===== config.mk =====
export PLATFORM = ihp-sg13g2
export DESIGN_NAME = cpu_issuer
export DESIGN_NICKNAME = d
export VERILOG_FILES = /design/src/rtl/cpu_issuer_pkg.sv /design/src/rtl/instr_fifo.sv /design/src/rtl/cpu_issuer.sv
export SDC_FILE = /design/constraint.sdc
export NUM_CORES = 1
export LEC_CHECK = 0
export BUFFER_PORTS_ARGS = -buffer_cell sg13g2_buf_2
export CAP_MARGIN = 20
export CORE_UTILIZATION = 45
export CTS_CLUSTER_SIZE = 7
export DETAILED_ROUTE_END_ITERATION = 6
export PLACE_DENSITY = 0.7
export RECOVER_POWER = 100
export SYNTH_ARGS = -nofsm -noshare
export SYNTH_HDL_FRONTEND = slang
export SYNTH_SLANG_ARGS = --single-unit

===== constraint.sdc =====
create_clock -name clk -period 1.55 [get_ports clk]
set_input_delay 0.0775 -clock clk [delete_from_list [all_inputs] [get_ports clk]]
set_output_delay 0.0775 -clock clk [all_outputs]
set_load 0.01 [all_outputs]

===== src/rtl/cpu_issuer_pkg.sv =====
// Shared types and constants for the cpu_issuer block.
package cpu_issuer_pkg;

    localparam int INSTR_W = 16;

    // Bit positions of the captured status flags inside last_nvz.
    localparam int NVZ_N_IDX = 2;
    localparam int NVZ_V_IDX = 1;
    localparam int NVZ_Z_IDX = 0;

    typedef enum logic [1:0] {
        ST_IDLE  = 2'd0,
        ST_LOAD  = 2'd1,
        ST_START = 2'd2,
        ST_EXEC  = 2'd3
    } state_t;

endpackage


===== src/rtl/instr_fifo.sv =====
// Instruction FIFO: DEPTH entries (power of 2, >= 2), registered full/empty,
// sticky overflow flag for pushes that arrive while full.
module instr_fifo
    import cpu_issuer_pkg::*;
#(
    parameter int DEPTH = 8
) (
    input  logic               clk,
    input  logic               rst_n,
    input  logic               push_i,
    input  logic [INSTR_W-1:0] data_i,
    input  logic               pop_i,
    output logic [INSTR_W-1:0] head_o,
    output logic               full_o,
    output logic               empty_o,
    output logic               ovf_o
);

    localparam int AW   = $clog2(DEPTH);
    localparam int CNTW = AW + 1;

    logic [INSTR_W-1:0] mem_q [DEPTH];
    logic [AW-1:0]      wr_ptr_q, rd_ptr_q;
    logic [CNTW-1:0]    count_q, count_d;
    logic               full_q, empty_q, ovf_q;
    logic               accept, take;

    // A push is taken only when not full at the edge; a pop on an empty FIFO is ignored.
    assign accept = push_i && !full_q;
    assign take   = pop_i && !empty_q;

    // Next occupancy; a simultaneous accepted push and pop cancel out.
    always_comb begin
        count_d = count_q;
        if (accept && !take) begin
            count_d = count_q + CNTW'(1);
        end else if (!accept && take) begin
            count_d = count_q - CNTW'(1);
        end
    end

    // Pointers, count, registered status flags and sticky overflow.
    always_ff @(posedge clk or negedge rst_n) begin
        if (!rst_n) begin
            wr_ptr_q <= '0;
            rd_ptr_q <= '0;
            count_q  <= '0;
            full_q   <= 1'b0;
            empty_q  <= 1'b1;
            ovf_q    <= 1'b0;
        end else begin
            if (accept) wr_ptr_q <= wr_ptr_q + AW'(1);
            if (take)   rd_ptr_q <= rd_ptr_q + AW'(1);
            count_q <= count_d;
            full_q  <= (count_d == CNTW'(DEPTH));
            empty_q <= (count_d == '0);
            if (push_i && full_q) ovf_q <= 1'b1;
        end
    end

    // Storage array; contents need no reset because empty gates every read.
    always_ff @(posedge clk) begin
        if (accept) mem_q[wr_ptr_q] <= data_i;
    end

    assign head_o  = mem_q[rd_ptr_q];
    assign full_o  = full_q;
    assign empty_o = empty_q;
    assign ovf_o   = ovf_q;

endmodule


===== src/rtl/cpu_issuer.sv =====
// cpu_issuer: pops host-pushed instructions from a FIFO and sequences the
// cpu's load/start/wait handshake, capturing out and N/V/Z on completion.
// Optional feature macro: CPU_ISSUER_TRACE_EN adds a 16-bit retired counter.
//
// Handshakes: the host side treats push as valid with an implicit ready of
// !full; a push seen while full is dropped and latches ovf. On the cpu side,
// a new instruction starts only while cpu_w (idle) is high; cpu_load then
// cpu_s are one-cycle pulses, and cpu_w high after the guard cycle of EXEC
// marks completion.
module cpu_issuer
    import cpu_issuer_pkg::*;
#(
    parameter int DEPTH   = 8,
    parameter int TIMEOUT = 64
) (
    input  logic               clk,
    input  logic               reset,
    input  logic               run,
    input  logic               push,
    input  logic [INSTR_W-1:0] push_instr,
    output logic               full,
    output logic               empty,
    output logic               ovf,
    output logic               err,
    output logic [INSTR_W-1:0] cpu_in,
    output logic               cpu_load,
    output logic               cpu_s,
    input  logic               cpu_w,
    input  logic [INSTR_W-1:0] cpu_out,
    input  logic               cpu_N,
    input  logic               cpu_V,
    input  logic               cpu_Z,
    output logic               busy,
    output logic               done,
    output logic [INSTR_W-1:0] last_out,
    output logic [2:0]         last_nvz,
    output state_t             dbg_state
`ifdef CPU_ISSUER_TRACE_EN
    ,
    output logic [15:0]        retired
`endif
);

    localparam int CW = $clog2(TIMEOUT + 1);

    state_t             state_q, state_d;
    logic [CW-1:0]      cnt_q, cnt_d;
    logic [INSTR_W-1:0] cpu_in_q, cpu_in_d;
    logic               done_q, done_d;
    logic               err_q, err_d;
    logic               cap_en;
    logic               pop;
    logic [INSTR_W-1:0] fifo_head;
    logic [INSTR_W-1:0] last_out_q;
    logic [2:0]         last_nvz_q, nvz_now;

    instr_fifo #(.DEPTH(DEPTH)) u_fifo (
        .clk     (clk),
        .rst_n   (reset),
        .push_i  (push),
        .data_i  (push_instr),
        .pop_i   (pop),
        .head_o  (fifo_head),
        .full_o  (full),
        .empty_o (empty),
        .ovf_o   (ovf)
    );

    // Next state, EXEC cycle counter, completion/timeout decisions and FIFO pop.
    always_comb begin
        state_d  = state_q;
        cnt_d    = cnt_q;
        cpu_in_d = cpu_in_q;
        done_d   = 1'b0;
        err_d    = err_q;
        cap_en   = 1'b0;
        pop      = 1'b0;
        case (state_q)
            ST_IDLE: begin
                if (run && !empty && cpu_w) begin
                    state_d  = ST_LOAD;
                    cpu_in_d = fifo_head;
                end
            end
            ST_LOAD: begin
                state_d = ST_START;
            end
            ST_START: begin
                pop     = 1'b1;
                cnt_d   = '0;
                state_d = ST_EXEC;
            end
            ST_EXEC: begin
                // cnt_q == 0 is the guard cycle: the cpu may not have dropped w yet.
                if (cnt_q != '0 && cpu_w) begin
                    cap_en  = 1'b1;
                    done_d  = 1'b1;
                    state_d = ST_IDLE;
                end else if (cnt_q == CW'(TIMEOUT - 1)) begin
                    err_d   = 1'b1;
                    state_d = ST_IDLE;
                end else begin
                    cnt_d = cnt_q + CW'(1);
                end
            end
            default: state_d = ST_IDLE;
        endcase
    end

    // FSM state, counter, held instruction word, done pulse and sticky error.
    always_ff @(posedge clk or negedge reset) begin
        if (!reset) begin
            state_q  <= ST_IDLE;
            cnt_q    <= '0;
            cpu_in_q <= '0;
            done_q   <= 1'b0;
            err_q    <= 1'b0;
        end else begin
            state_q  <= state_d;
            cnt_q    <= cnt_d;
            cpu_in_q <= cpu_in_d;
            done_q   <= done_d;
            err_q    <= err_d;
        end
    end

    // Assemble the live status flags in last_nvz bit order.
    always_comb begin
        nvz_now            = '0;
        nvz_now[NVZ_N_IDX] = cpu_N;
        nvz_now[NVZ_V_IDX] = cpu_V;
        nvz_now[NVZ_Z_IDX] = cpu_Z;
    end

    // Result capture on successful completion only.
    always_ff @(posedge clk or negedge reset) begin
        if (!reset) begin
            last_out_q <= '0;
            last_nvz_q <= '0;
        end else if (cap_en) begin
            last_out_q <= cpu_out;
            last_nvz_q <= nvz_now;
        end
    end

`ifdef CPU_ISSUER_TRACE_EN
    logic [15:0] retired_q;

    // Count completed instructions; wraps naturally at 16 bits.
    always_ff @(posedge clk or negedge reset) begin
        if (!reset) begin
            retired_q <= '0;
        end else if (done_d) begin
            retired_q <= retired_q + 16'd1;
        end
    end

    assign retired = retired_q;
`endif

    assign cpu_in    = cpu_in_q;
    assign cpu_load  = (state_q == ST_LOAD);
    assign cpu_s     = (state_q == ST_START);
    assign busy      = (state_q != ST_IDLE);
    assign done      = done_q;
    assign err       = err_q;
    assign last_out  = last_out_q;
    assign last_nvz  = last_nvz_q;
    assign dbg_state = state_q;

endmodule


---- Word level (Yosys, flattened, before mapping) ----
Memory sizes are Yosys's and may differ from the RTL's. A register that Yosys moved wholly into a read port is not among the register bits.
Cells that the tools add are included.
storage, ports and cells
  flip-flop bits (word level) ............. 43
  bits in writable memories ............... 128
  bits of input ports ..................... 40
  output and inout port bits .............. 45
  logic and storage cells ................. 64
  memories ................................ 1
cells by class
  add/subtract/negate cells ............... 5
  equal/unequal tests ..................... 9
  mux-type cells .......................... 14
  bitwise operators ....................... 1
  reduce and logical (&&, ||, !) cells .... 22
memory list
  name          depth  bits a word  read ports  clocked after memory_dff  wr ports  line              RTL
  u_fifo.mem_q  8      16           1           1                         1         instr_fifo.sv:22  logic [INSTR_W-1:0] mem_q [DEPTH];
operator list
  operator             count
  $mux 7               2
  $pmux 7 s2           1
  $logic_and 1x1->1    8
  $mux 4               2
  $pmux 2 s4           1
  $add 7x1->7 const B  1
  $eq 7x6->1 const B   1
  $reduce_bool 7->1    1
  $add 3x1->3 const B  2
  $mux 2               3
  $ne 2x2->1 const B   3
  $reduce_and 3->1     2
  $logic_not 1->1      5
  $mux 1               5
  $add 4x1->4 const B  1
  $eq 2x2->1 const B   2
  $eq 4x4->1 const B   1
  $logic_not 4->1      1
  $reduce_and 2->1     2
  $reduce_bool 2->1    2
  $sub 4x1->4 const B  1
  $ne 3x3->1 const B   1
  $eq 2x1->1 const B   1
  $logic_not 2->1      1
  $not 1->1            1

---- Longest topological paths before layout ----
Gate-level depths: netlist (run 1).
  word-level depth ........................ 7
  depth in mapped cells ................... 7
  depth with buffers taken out ............ 4

---- Modules after synthesis ----
From an unflattened synthesis (run 1), not the netlist that was laid out.
second synthesis, totals
  cells, all modules ...................... 564
  area, all modules ....................... 15507.5 um^2
by module, submodules not included
  module      times used  cells each  area an instance (um^2)  sequential area each (um^2)
  instr_fifo  1           415         11915.1                  6907.4
  cpu_issuer  1           149         3592.4                   2253.5

---- Worst setup path before layout (run 1) ----
OpenSTA, ideal clock, no wires.
  path type ............................... reg-to-reg
  start ................................... reg cnt_q[3]
  end ..................................... reg last_nvz_q[0] (netlist: last_nvz[0])
  library setup time ...................... 0.122 ns
  arrival ................................. 0.975 ns
  data required time ...................... 1.428 ns
  setup slack ............................. 0.453 ns
  stages on the path, launching flop included .. 8
  path buffers ............................ 3
  clock period less this slack ............ 1.097 ns
  cell sequence ........................... dfrbpq_1 -> or4_1 -> o21ai_1 -> buf_4 -> or2_2 -> buf_8 -> buf_16 -> mux2_1
between the ends
  cells in the longest elaborated chain, start to end .. 4
ends and longest elaborated chain
  item                      line               RTL
  start: declaration        cpu_issuer.sv:47   logic [CW-1:0] cnt_q, cnt_d;
  start signal: assignment  cpu_issuer.sv:120  cnt_q <= cnt_d;
  $reduce_bool 7->1         cpu_issuer.sv:95   if (cnt_q != '0 && cpu_w) begin
  $logic_and 1x1->1         cpu_issuer.sv:95
  $mux 1                    cpu_issuer.sv:95
  $mux 1                    cpu_issuer.sv:78   case (state_q)
  end signal: assignment    cpu_issuer.sv:142  last_nvz_q <= nvz_now;
  end: declaration          cpu_issuer.sv:55   logic [2:0] last_nvz_q, nvz_now;
Every way passes these cells.
A chain may end at the register's enable or synchronous reset.

==> flow_summary.toml, run 1 <==
[sta]
min_period_over_period_pct = 89.5
tightest_slew_ns = 0.473
fmax_mhz = 721
fin_skew_ns = 0.00718
whs_ns = 0.268
slew_headroom_pct = 81.1
final-max-slew-violation-count = 0
drv_fanout = 1
period_minus_slack_ns = 1.39
setup_tns_ns = 0
setup_slack_ns = 0.163
rsz0062_at_grt = "false"
setup_violations = 0
hold_violations = 0

[global_routing]
grt_max_degree = 17
grt_use_total_pct = 7.25
grt_pass1_wl_um = 40900
antenna_found_initial = 0
first_global_vias = 5874
grt-ovfl-total = 0

[place]
io_buffers = 84
gp_congestion = 0.460
place_ws_ns = 0.235
dpl.hpwl_um = 19200
dpl.cell_count = 807

[yosys]
avgSynthCellArea_um2 = 25.9
ys_ff_latch = 187
yosysTopAreaCell = "dfrbpq_1"
ys_types = 37
yosys.area_share.simple_pct = 6.31
synthMuxAreaShare_pct = 25.1
yosys-top-cells-area = "dfrbpq_1 59%, mux2_1 17%, mux4_1 7.8%, a21oi_1 2.3%, buf_8 1.8%"
yosys.area_share.xor_xnor_pct = 1.03
synth_top_area_share_pct = 58.9
syn_inst = 601
seq_area_frac_synth_pct = 58.9
synth_comb_area_leader = "multiplexers"
syn_area_um2 = 15600
synth_compound_area_share_pct = 3.03
ys.flop_type = "dfrbpq_1"
yosysWarnings = 1

[clock_network]
cts_buffers = 49
cts_tree = "done"
clockRootBuffer = "buf_8"
cts_buffer_depth = 3
cts_sinks = 187
clkTransAtPathRegs_ns = 0.03
htreeDepth = 5
clk_latency_ns = 0.38

[layout]
diodes = 0
num-fill-cells = 1688
area.growth.synth_to_final_pct = 21.9
nets = 938
drive_gt1_share_pct = 11.0
final_util_pct = 56.4
layout.cells.non_filler = 901

[critical_path]
start_kind = "flip-flop"
critPathKind = "reg -> reg"
r2r_setup_slack_ns = 0.16
required_ns = 1.78
arrival_ns = 1.61
cp-end-kind = "flip-flop"
critPathMaxFanout = 8

[run]
drv_cap = 0

[detailed_routing]
drt_iter0_drc = 195
drt-pass1-iter-count = 4
avgViaCountPerCell = 5.91
wire_per_inst_um = 28.9
drc_errors = 0
vias = 5325
wl_metal3_um = 11400
metal2_length_um = 14400
metal4RoutedLength_um = 184
routed_wl_um = 26100
antenna_left = 0

[outcome]
outcome = "complete, but fails checks"
violations = "max-fanout violations"

[die]
tapCellCount = 0
die_x_um = 221
die_h_um = 221
initial_utilization_pct = 46.3
coreArea_um2 = 33600
dieArea_um2 = 48800
num_rows = 48
ios = 85

[pwr]
vdd_drop_max_uv = 12900
power_density_nw_per_um2 = 1070
p_leak_nw = 1060

[min_path]
hold_path.class = "in -> reg"
[layer usage]
metal	global-route usage [%]	share of wire, %
Metal2	18.1	55
Metal3	11.5	44
Metal4	0.0270	0.71
Metal5	0	0.16
[worst max-delay path, stage by stage, from the launching register on]
cell,delay (ns)
dfrbpq_1,0.34
buf_1,0.36
mux4_1,0.31
nor2b_1,0.08
a21oi_1,0.08
a21oi_1,0.07
[through the flow]
stage	instance area, um2	total power, mW
after floorplan	16500	14.6
after global placement	16900	15.6
after detailed placement	16900	15.9
after CTS	19100	20.6
after global routing	19000	21.2
final	19000	20.3
[kinds of logic (layout without fill, tap and decap cells)]
family	after synthesis	in the layout
muxes	180	180
and+or+nand+nor	101	101
other	1	128
buffers and inverters	71	244
AOI/OAI and AO/OA	50	50
DFF	187	187
xor gates and xnor gates	11	11
[sequential cells by signal (all words and copies together) (netlist names), 3 cells and up]
name	flops
cnt_q	7
u_fifo.rd_ptr_q	3
last_out	16
u_fifo.count_q	4
cpu_in	16
u_fifo.mem_q	128
u_fifo.wr_ptr_q	3
last_nvz	3
[cell type report]
class                   count  area (um2)  area share (%)
clock buffers              49        1500            7.93
clock inverters             5        27.2           0.143
inverters                   9        49.0           0.258
multi-input cells         342        5480            28.9
flip-flops and latches    187        9160            48.3
tie cells                 128         929            4.90
repair buffers            181        1820            9.60
[synthesized netlist by cell type (8+ instances only)]
cell and count:
mux4_1 32, a21oi_1 39, xnor2_1 8, buf_1 26, nand2_1 9, inv_1 9
mux2_1 148, buf_4 12, nand3_1 8, buf_2 10, dfrbpq_1 187, buf_8 12
nor2_1 23, nor2b_1 19
[cell usage in the layout, fill, tap and decap left out, drive strengths merged, types with 10 or more instances in the layout]
cell type	instances
inv	14
dfrbpq	187
nor2b	20
buf	190
a21oi	39
nand2	10
tiehi	128
nor2	25
mux4	32
dlygate4sd3	40
mux2	148
[repair_timing]
item,4_1_cts,5_1_grt
hold buffers,40,0
setup buffers,0,0
resized for setup,0,0
hold endpoints to repair,151,0
endpoints found under the setup margin,0,0
[report_power, final]
part | total (mW) | internal, mW | switching (mW)
clock | 4.54 | 3.07 | 1.47
sequential | 10.7 | 9.76 | 0.951
combinational | 5.04 | 3.07 | 1.97
total | 20.3 | 15.9 | 4.40
[path summary, 6_finish.rpt]
| kind | cells after the start | to | startpoint |
|---|---|---|---|
| worst max register to register | 5 | cpu_in[1]$_DFFE_PN0P_ | u_fifo.rd_ptr_q[1]$_DFFE_PN0P_ |
| min in group asynchronous | 2 | u_fifo.ovf_o$_DFFE_PN0P_ | reset |
| worst min-delay path | 3 | last_out[1]$_DFFE_PN0P_ | cpu_out[1] |
| worst min register to register | 1 | err$_DFFE_PN0P_ | err$_DFFE_PN0P_ |
| max in group asynchronous | 4 | cpu_in[11]$_DFFE_PN0P_ | reset |
| worst max-delay path | 5 | cpu_in[1]$_DFFE_PN0P_ | u_fifo.rd_ptr_q[1]$_DFFE_PN0P_ |
(Power assumes the default switching activity.)
==> run 2, diff against run 1 <==
==> constraint.sdc (replaced) <==
create_clock -name clk -period 1.6 [get_ports clk]
set_input_delay 0.08 -clock clk [delete_from_list [all_inputs] [get_ports clk]]
set_output_delay 0.08 -clock clk [all_outputs]
set_load 0.01 [all_outputs]
==> flow_summary.toml, run 2 (synthesized netlist as in run 1, its figures left out) <==
[critical_path]
max_stage_delay_ns = 0.36
required_ns = 1.85
critPathKind = "in -> reg"
timing.critical_path.from = "push"
cp-end-kind = "flip-flop"
start_kind = "primary input"
arrival_ns = 1.62
path_depth = 7
critPathMaxFanout = 8
crit_chain = "dlygate4sd3_1, buf_2, nor2b_2, nand2_1, nor3_2, buf_1, mux2_1"
reg2reg_depth = 5
reg2reg_to = "u_fifo.mem_q[2][9]$_DFFE_PP_"
cp_num_buf_inv = 3
r2r-start = "u_fifo.full_o$_DFF_PN0_"
cp_top_family = "buffers and inverters"
r2r_setup_slack_ns = 0.24
cp_slowest_cell = "dlygate4sd3_1"

[layout]
design_area_um2 = 18900
area.growth.synth_to_final_pct = 21.6
drive_gt1_share_pct = 10.4
largest_reg_flops = 128
diodes = 0
final_common_cell = "dfrbpq_1"
num-fill-cells = 1646
nets = 941
largest-register = "u_fifo.mem_q"
final_util_pct = 56.3
mostFrequentLayoutCells = "187 x dfrbpq_1, 148 x mux2_1, 128 x tiehi"

[global_routing]
grt-ovfl-total = 0
antenna_found_initial = 0
grt_max_degree = 17
grt_use_total_pct = 7.22
grt_pass1_wl_um = 40700
first_global_vias = 5856

[sta]
hold_violations = 0
period_minus_slack_ns = 1.37
tightest_slew_ns = 0.439
fmax_mhz = 730
rsz0062_at_grt = "false"
fin_skew_ns = 0.00472
setup_violations = 0
drv_fanout = 1
min_period_over_period_pct = 85.7
final-max-slew-violation-count = 0
setup_tns_ns = 0
slew_headroom_pct = 82.5

[clock_network]
cts_sinks = 187
clkTransAtPathRegs_ns = 0.03
cts_setup_buffers = 0
cts_buffer_depth = 3
clockRootBuffer = "buf_8"
clk_latency_ns = 0.37
post_cts_resized = 0
cts_tree = "done"
cts_buffers = 49
htreeDepth = 5
cts_hold_buf = 40

[die]
coreArea_um2 = 33600
initial_utilization_pct = 46.3
num_rows = 48
die_h_um = 221
tapCellCount = 0
die_x_um = 221
ios = 85
dieArea_um2 = 48800

[pwr]
seq_power_share_pct = 52.8
vdd_drop_max_uv = 8380
p_leak_nw = 1070
p_sw_share_pct = 21.6
power_density_nw_per_um2 = 1030
p_int_mw = 15.4
p_switching_mw = 4.22
clockPowerShare_pct = 22.5
finalPower_mw = 19.6
power_frac_comb_pct = 24.7

[min_path]
hold-path-cell-count = 3
holdPathEnd = "last_out[6]$_DFFE_PN0P_"
hold_start = "cpu_out[6]"
hold_path.class = "in -> reg"

[place]
dpl.hpwl_um = 19000
gp_congestion = 0.463
placed_area_um2 = 16900
io_buffers = 84

[detailed_routing]
drt-pass1-iter-count = 4
drc_errors = 0
wire_per_inst_um = 28.7
drt_iter0_drc = 213
antenna_left = 0
avgViaCountPerCell = 5.84
routed_wl_um = 26000
vias = 5283

[outcome]
violations = "max-fanout violations"
outcome = "complete, but fails checks"

[run]
drv_cap = 0
[run 2: worst max-delay path by stage]
stage | slack, ns | end
floorplan | 0.50 | last_nvz[0]$_DFFE_PN0P_
global placement | 0.30 | u_fifo.mem_q[3][15]$_DFFE_PP_
detailed placement | 0.27 | u_fifo.mem_q[3][4]$_DFFE_PP_
CTS | 0.26 | u_fifo.mem_q[3][4]$_DFFE_PP_
global route | 0.08 | u_fifo.mem_q[2][9]$_DFFE_PP_
finish | 0.23 | u_fifo.mem_q[2][9]$_DFFE_PP_
[run 2: final cells by class]
type / instances / area (um2) / area share, %
clock buffer: 49 / 1500 / 7.95
clock inverter: 5 / 27.2 / 0.144
tie: 128 / 929 / 4.91
inverter: 9 / 49.0 / 0.259
timing repair buffer: 184 / 1790 / 9.46
sequential: 187 / 9160 / 48.4
multi-input combinational: 342 / 5460 / 28.9
[run 2: metrics by stage]
stage                     hold slack [ns]  instances  worst slack (ns)
after floorplan                     0.177        728             0.503
after global placement              0.274        810             0.298
after detailed placement            0.273        810             0.273
after CTS                           0.244        904             0.255
after global routing                0.250        904            0.0843
final                               0.268        904             0.229
[run 2: per-layer routing]
metal	up-vias	GRT usage (%)	wire length, um
Metal1	2801	-	-
Metal2	2431	18.3	14300
Metal3	51	11.3	11500
Metal4	0	0	204
Metal5	-	0	0
[run 2: worst reg2reg max path: cells and delay by family (launching register included)]
family	cells	stage delay (ns)
buf+inv	1	0.31
mux	1	0.23
flops	1	0.19
simple gates	3	0.52
[run 2: power groups by stage]
stage	sequential, mW	combinational, mW	clock, mW
after floorplan	10.1	4.00	0
after global placement	10.3	4.80	0
after detailed placement	10.4	4.91	0
after CTS	10.4	5.01	4.46
after global routing	10.5	5.24	4.66
final	10.3	4.84	4.41
==> run 3, diff against run 2 <==
--- a/config.mk
+++ b/config.mk
@@ -11,7 +11,6 @@
 export CTS_CLUSTER_SIZE = 7
 export DETAILED_ROUTE_END_ITERATION = 6
 export PLACE_DENSITY = 0.7
-export RECOVER_POWER = 100
 export SYNTH_ARGS = -nofsm -noshare
 export SYNTH_HDL_FRONTEND = slang
 export SYNTH_SLANG_ARGS = --single-unit
==> flow_summary.toml, run 3 (synthesized netlist as in run 1, its figures left out) <==
[detailed_routing]
routed_wl_um = 26100
wire_per_inst_um = 28.8
avgViaCountPerCell = 5.86
vias = 5300
antenna_left = 0
drt_iter0_drc = 190
drt-pass1-iter-count = 4
drc_errors = 0

[outcome]
outcome = "complete, but fails checks"
violations = "max-fanout violations"

[place]
io_buffers = 84
dpl.hpwl_um = 19000
dpl.cell_count = 810
gp_congestion = 0.463

[sta]
setup_tns_ns = 0
slew_headroom_pct = 86.3
fin_skew_ns = 0.00522
period_minus_slack_ns = 1.34
tightest_slew_ns = 0.345
drv_fanout = 1
hold_violations = 0
rsz0062_at_grt = "false"
fmax_mhz = 746
setup_violations = 0
min_period_over_period_pct = 83.8
final-max-slew-violation-count = 0

[run]
drv_cap = 0

[layout]
nets = 941
drive_gt1_share_pct = 17.0
mostFrequentLayoutCells = "187 x dfrbpq_1, 148 x mux2_1, 128 x tiehi"
diodes = 0
final_common_cell = "dfrbpq_1"
layout.cells.non_filler = 904
largest-register = "u_fifo.mem_q"
largest_reg_flops = 128
area.growth.synth_to_final_pct = 22.5

[die]
ios = 85
tapCellCount = 0
num_rows = 48
die_x_um = 221
coreArea_um2 = 33600
dieArea_um2 = 48800
die_h_um = 221
initial_utilization_pct = 46.3

[clock_network]
cts_buffer_depth = 3
cts_setup_buffers = 0
cts_sinks = 187
htreeDepth = 5
cts_tree = "done"
cts_buffers = 49
clkTransAtPathRegs_ns = 0.03
clk_latency_ns = 0.37
clockRootBuffer = "buf_8"

[critical_path]
max_stage_delay_ns = 0.36
cp_slowest_cell = "dlygate4sd3_1"
cp-end-kind = "flip-flop"
critPathKind = "in -> reg"
start_kind = "primary input"
arrival_ns = 1.59
cp_top_family = "buffers and inverters"
required_ns = 1.85
cp_num_buf_inv = 3
critPathMaxFanout = 7
crit_chain = "dlygate4sd3_1, buf_2, nor2b_2, nand3_1, nor2_1, buf_1, mux2_1"

[global_routing]
grt-ovfl-total = 0
grt_pass1_wl_um = 40700
antenna_found_initial = 0
first_global_vias = 5856
grt_max_degree = 17
grt_use_total_pct = 7.22

[pwr]
power_density_nw_per_um2 = 1030
p_leak_nw = 1070
vdd_drop_max_uv = 8340

[min_path]
hold_path.class = "in -> reg"
run 3: cell count changes in the layout (fill, tap and decap cells not counted), moves of 2 or more:
cell | before | now
nor3_1 | 7 | 4
nor4_2 | 0 | 2
buf_2 | 42 | 93
nor2_1 | 25 | 23
buf_1 | 101 | 50
nor4_1 | 6 | 4
nor3_2 | 1 | 4
nor2_2 | 0 | 2
run 3: final timing paths:
kind	end	from	cells past startpoint	slack, ns
max in group asynchronous	cpu_in[5]$_DFFE_PN0P_	reset	4	0.70
min in group asynchronous	last_out[1]$_DFFE_PN0P_	reset	2	0.32
worst max register to register	u_fifo.mem_q[3][2]$_DFFE_PP_	u_fifo.full_o$_DFF_PN0_	5	0.26
worst min-delay path	last_out[6]$_DFFE_PN0P_	cpu_out[6]	3	0.27
worst min register to register	err$_DFFE_PN0P_	err$_DFFE_PN0P_	1	0.28
worst max-delay path	u_fifo.mem_q[3][2]$_DFFE_PP_	push	7	0.26
run 3: metal layers:
metal | GRT usage, % | vias to the layer above | wire length, um
Metal2 | 18.3 | 2458 | 14400
Metal1 | - | 2801 | -
Metal4 | 0 | 0 | 169
Metal5 | 0 | - | 0
Metal3 | 11.3 | 41 | 11500
run 3: per-stage QoR:
stage,power [mW],hold slack (ns),instance area [um2],utilization [%],worst slack [ns]
floorplan,14.1,0.177,16500,-,0.503
global placement,15.1,0.274,16900,50.2,0.298
detailed placement,15.3,0.273,16900,50.2,0.273
CTS,19.8,0.244,19100,56.7,0.255
global route,20.6,0.250,19100,56.7,0.143
finish,19.7,0.268,19100,56.7,0.260
run 3: final cells by class:
cell class | instances | area (um2)
fill | 1603 | 14500
sequential | 187 | 9160
multi-input combinational | 342 | 5520
timing repair buffer | 184 | 1880
clock buffer | 49 | 1500
tie | 128 | 929
inverter | 9 | 49.0
clock inverter | 5 | 27.2
run 3: worst reg2reg max path: stages, from the launching register on:
cell	delay [ns]
dfrbpq_1	0.19
nor2b_2	0.15
nand3_1	0.19
nor2_1	0.18
buf_1	0.29
mux2_1	0.23
run 3: what timing repair did:
action	4_1_cts	5_1_grt
hold buffers	40	0
gates resized for setup	0	0
hold endpoints to repair	153	0
run 3: where the power goes:
group | internal, mW | total [mW] | switching [mW]
Sequential | 9.45 | 10.3 | 0.895
Combinational | 3.04 | 4.96 | 1.92
Clock | 2.97 | 4.41 | 1.43
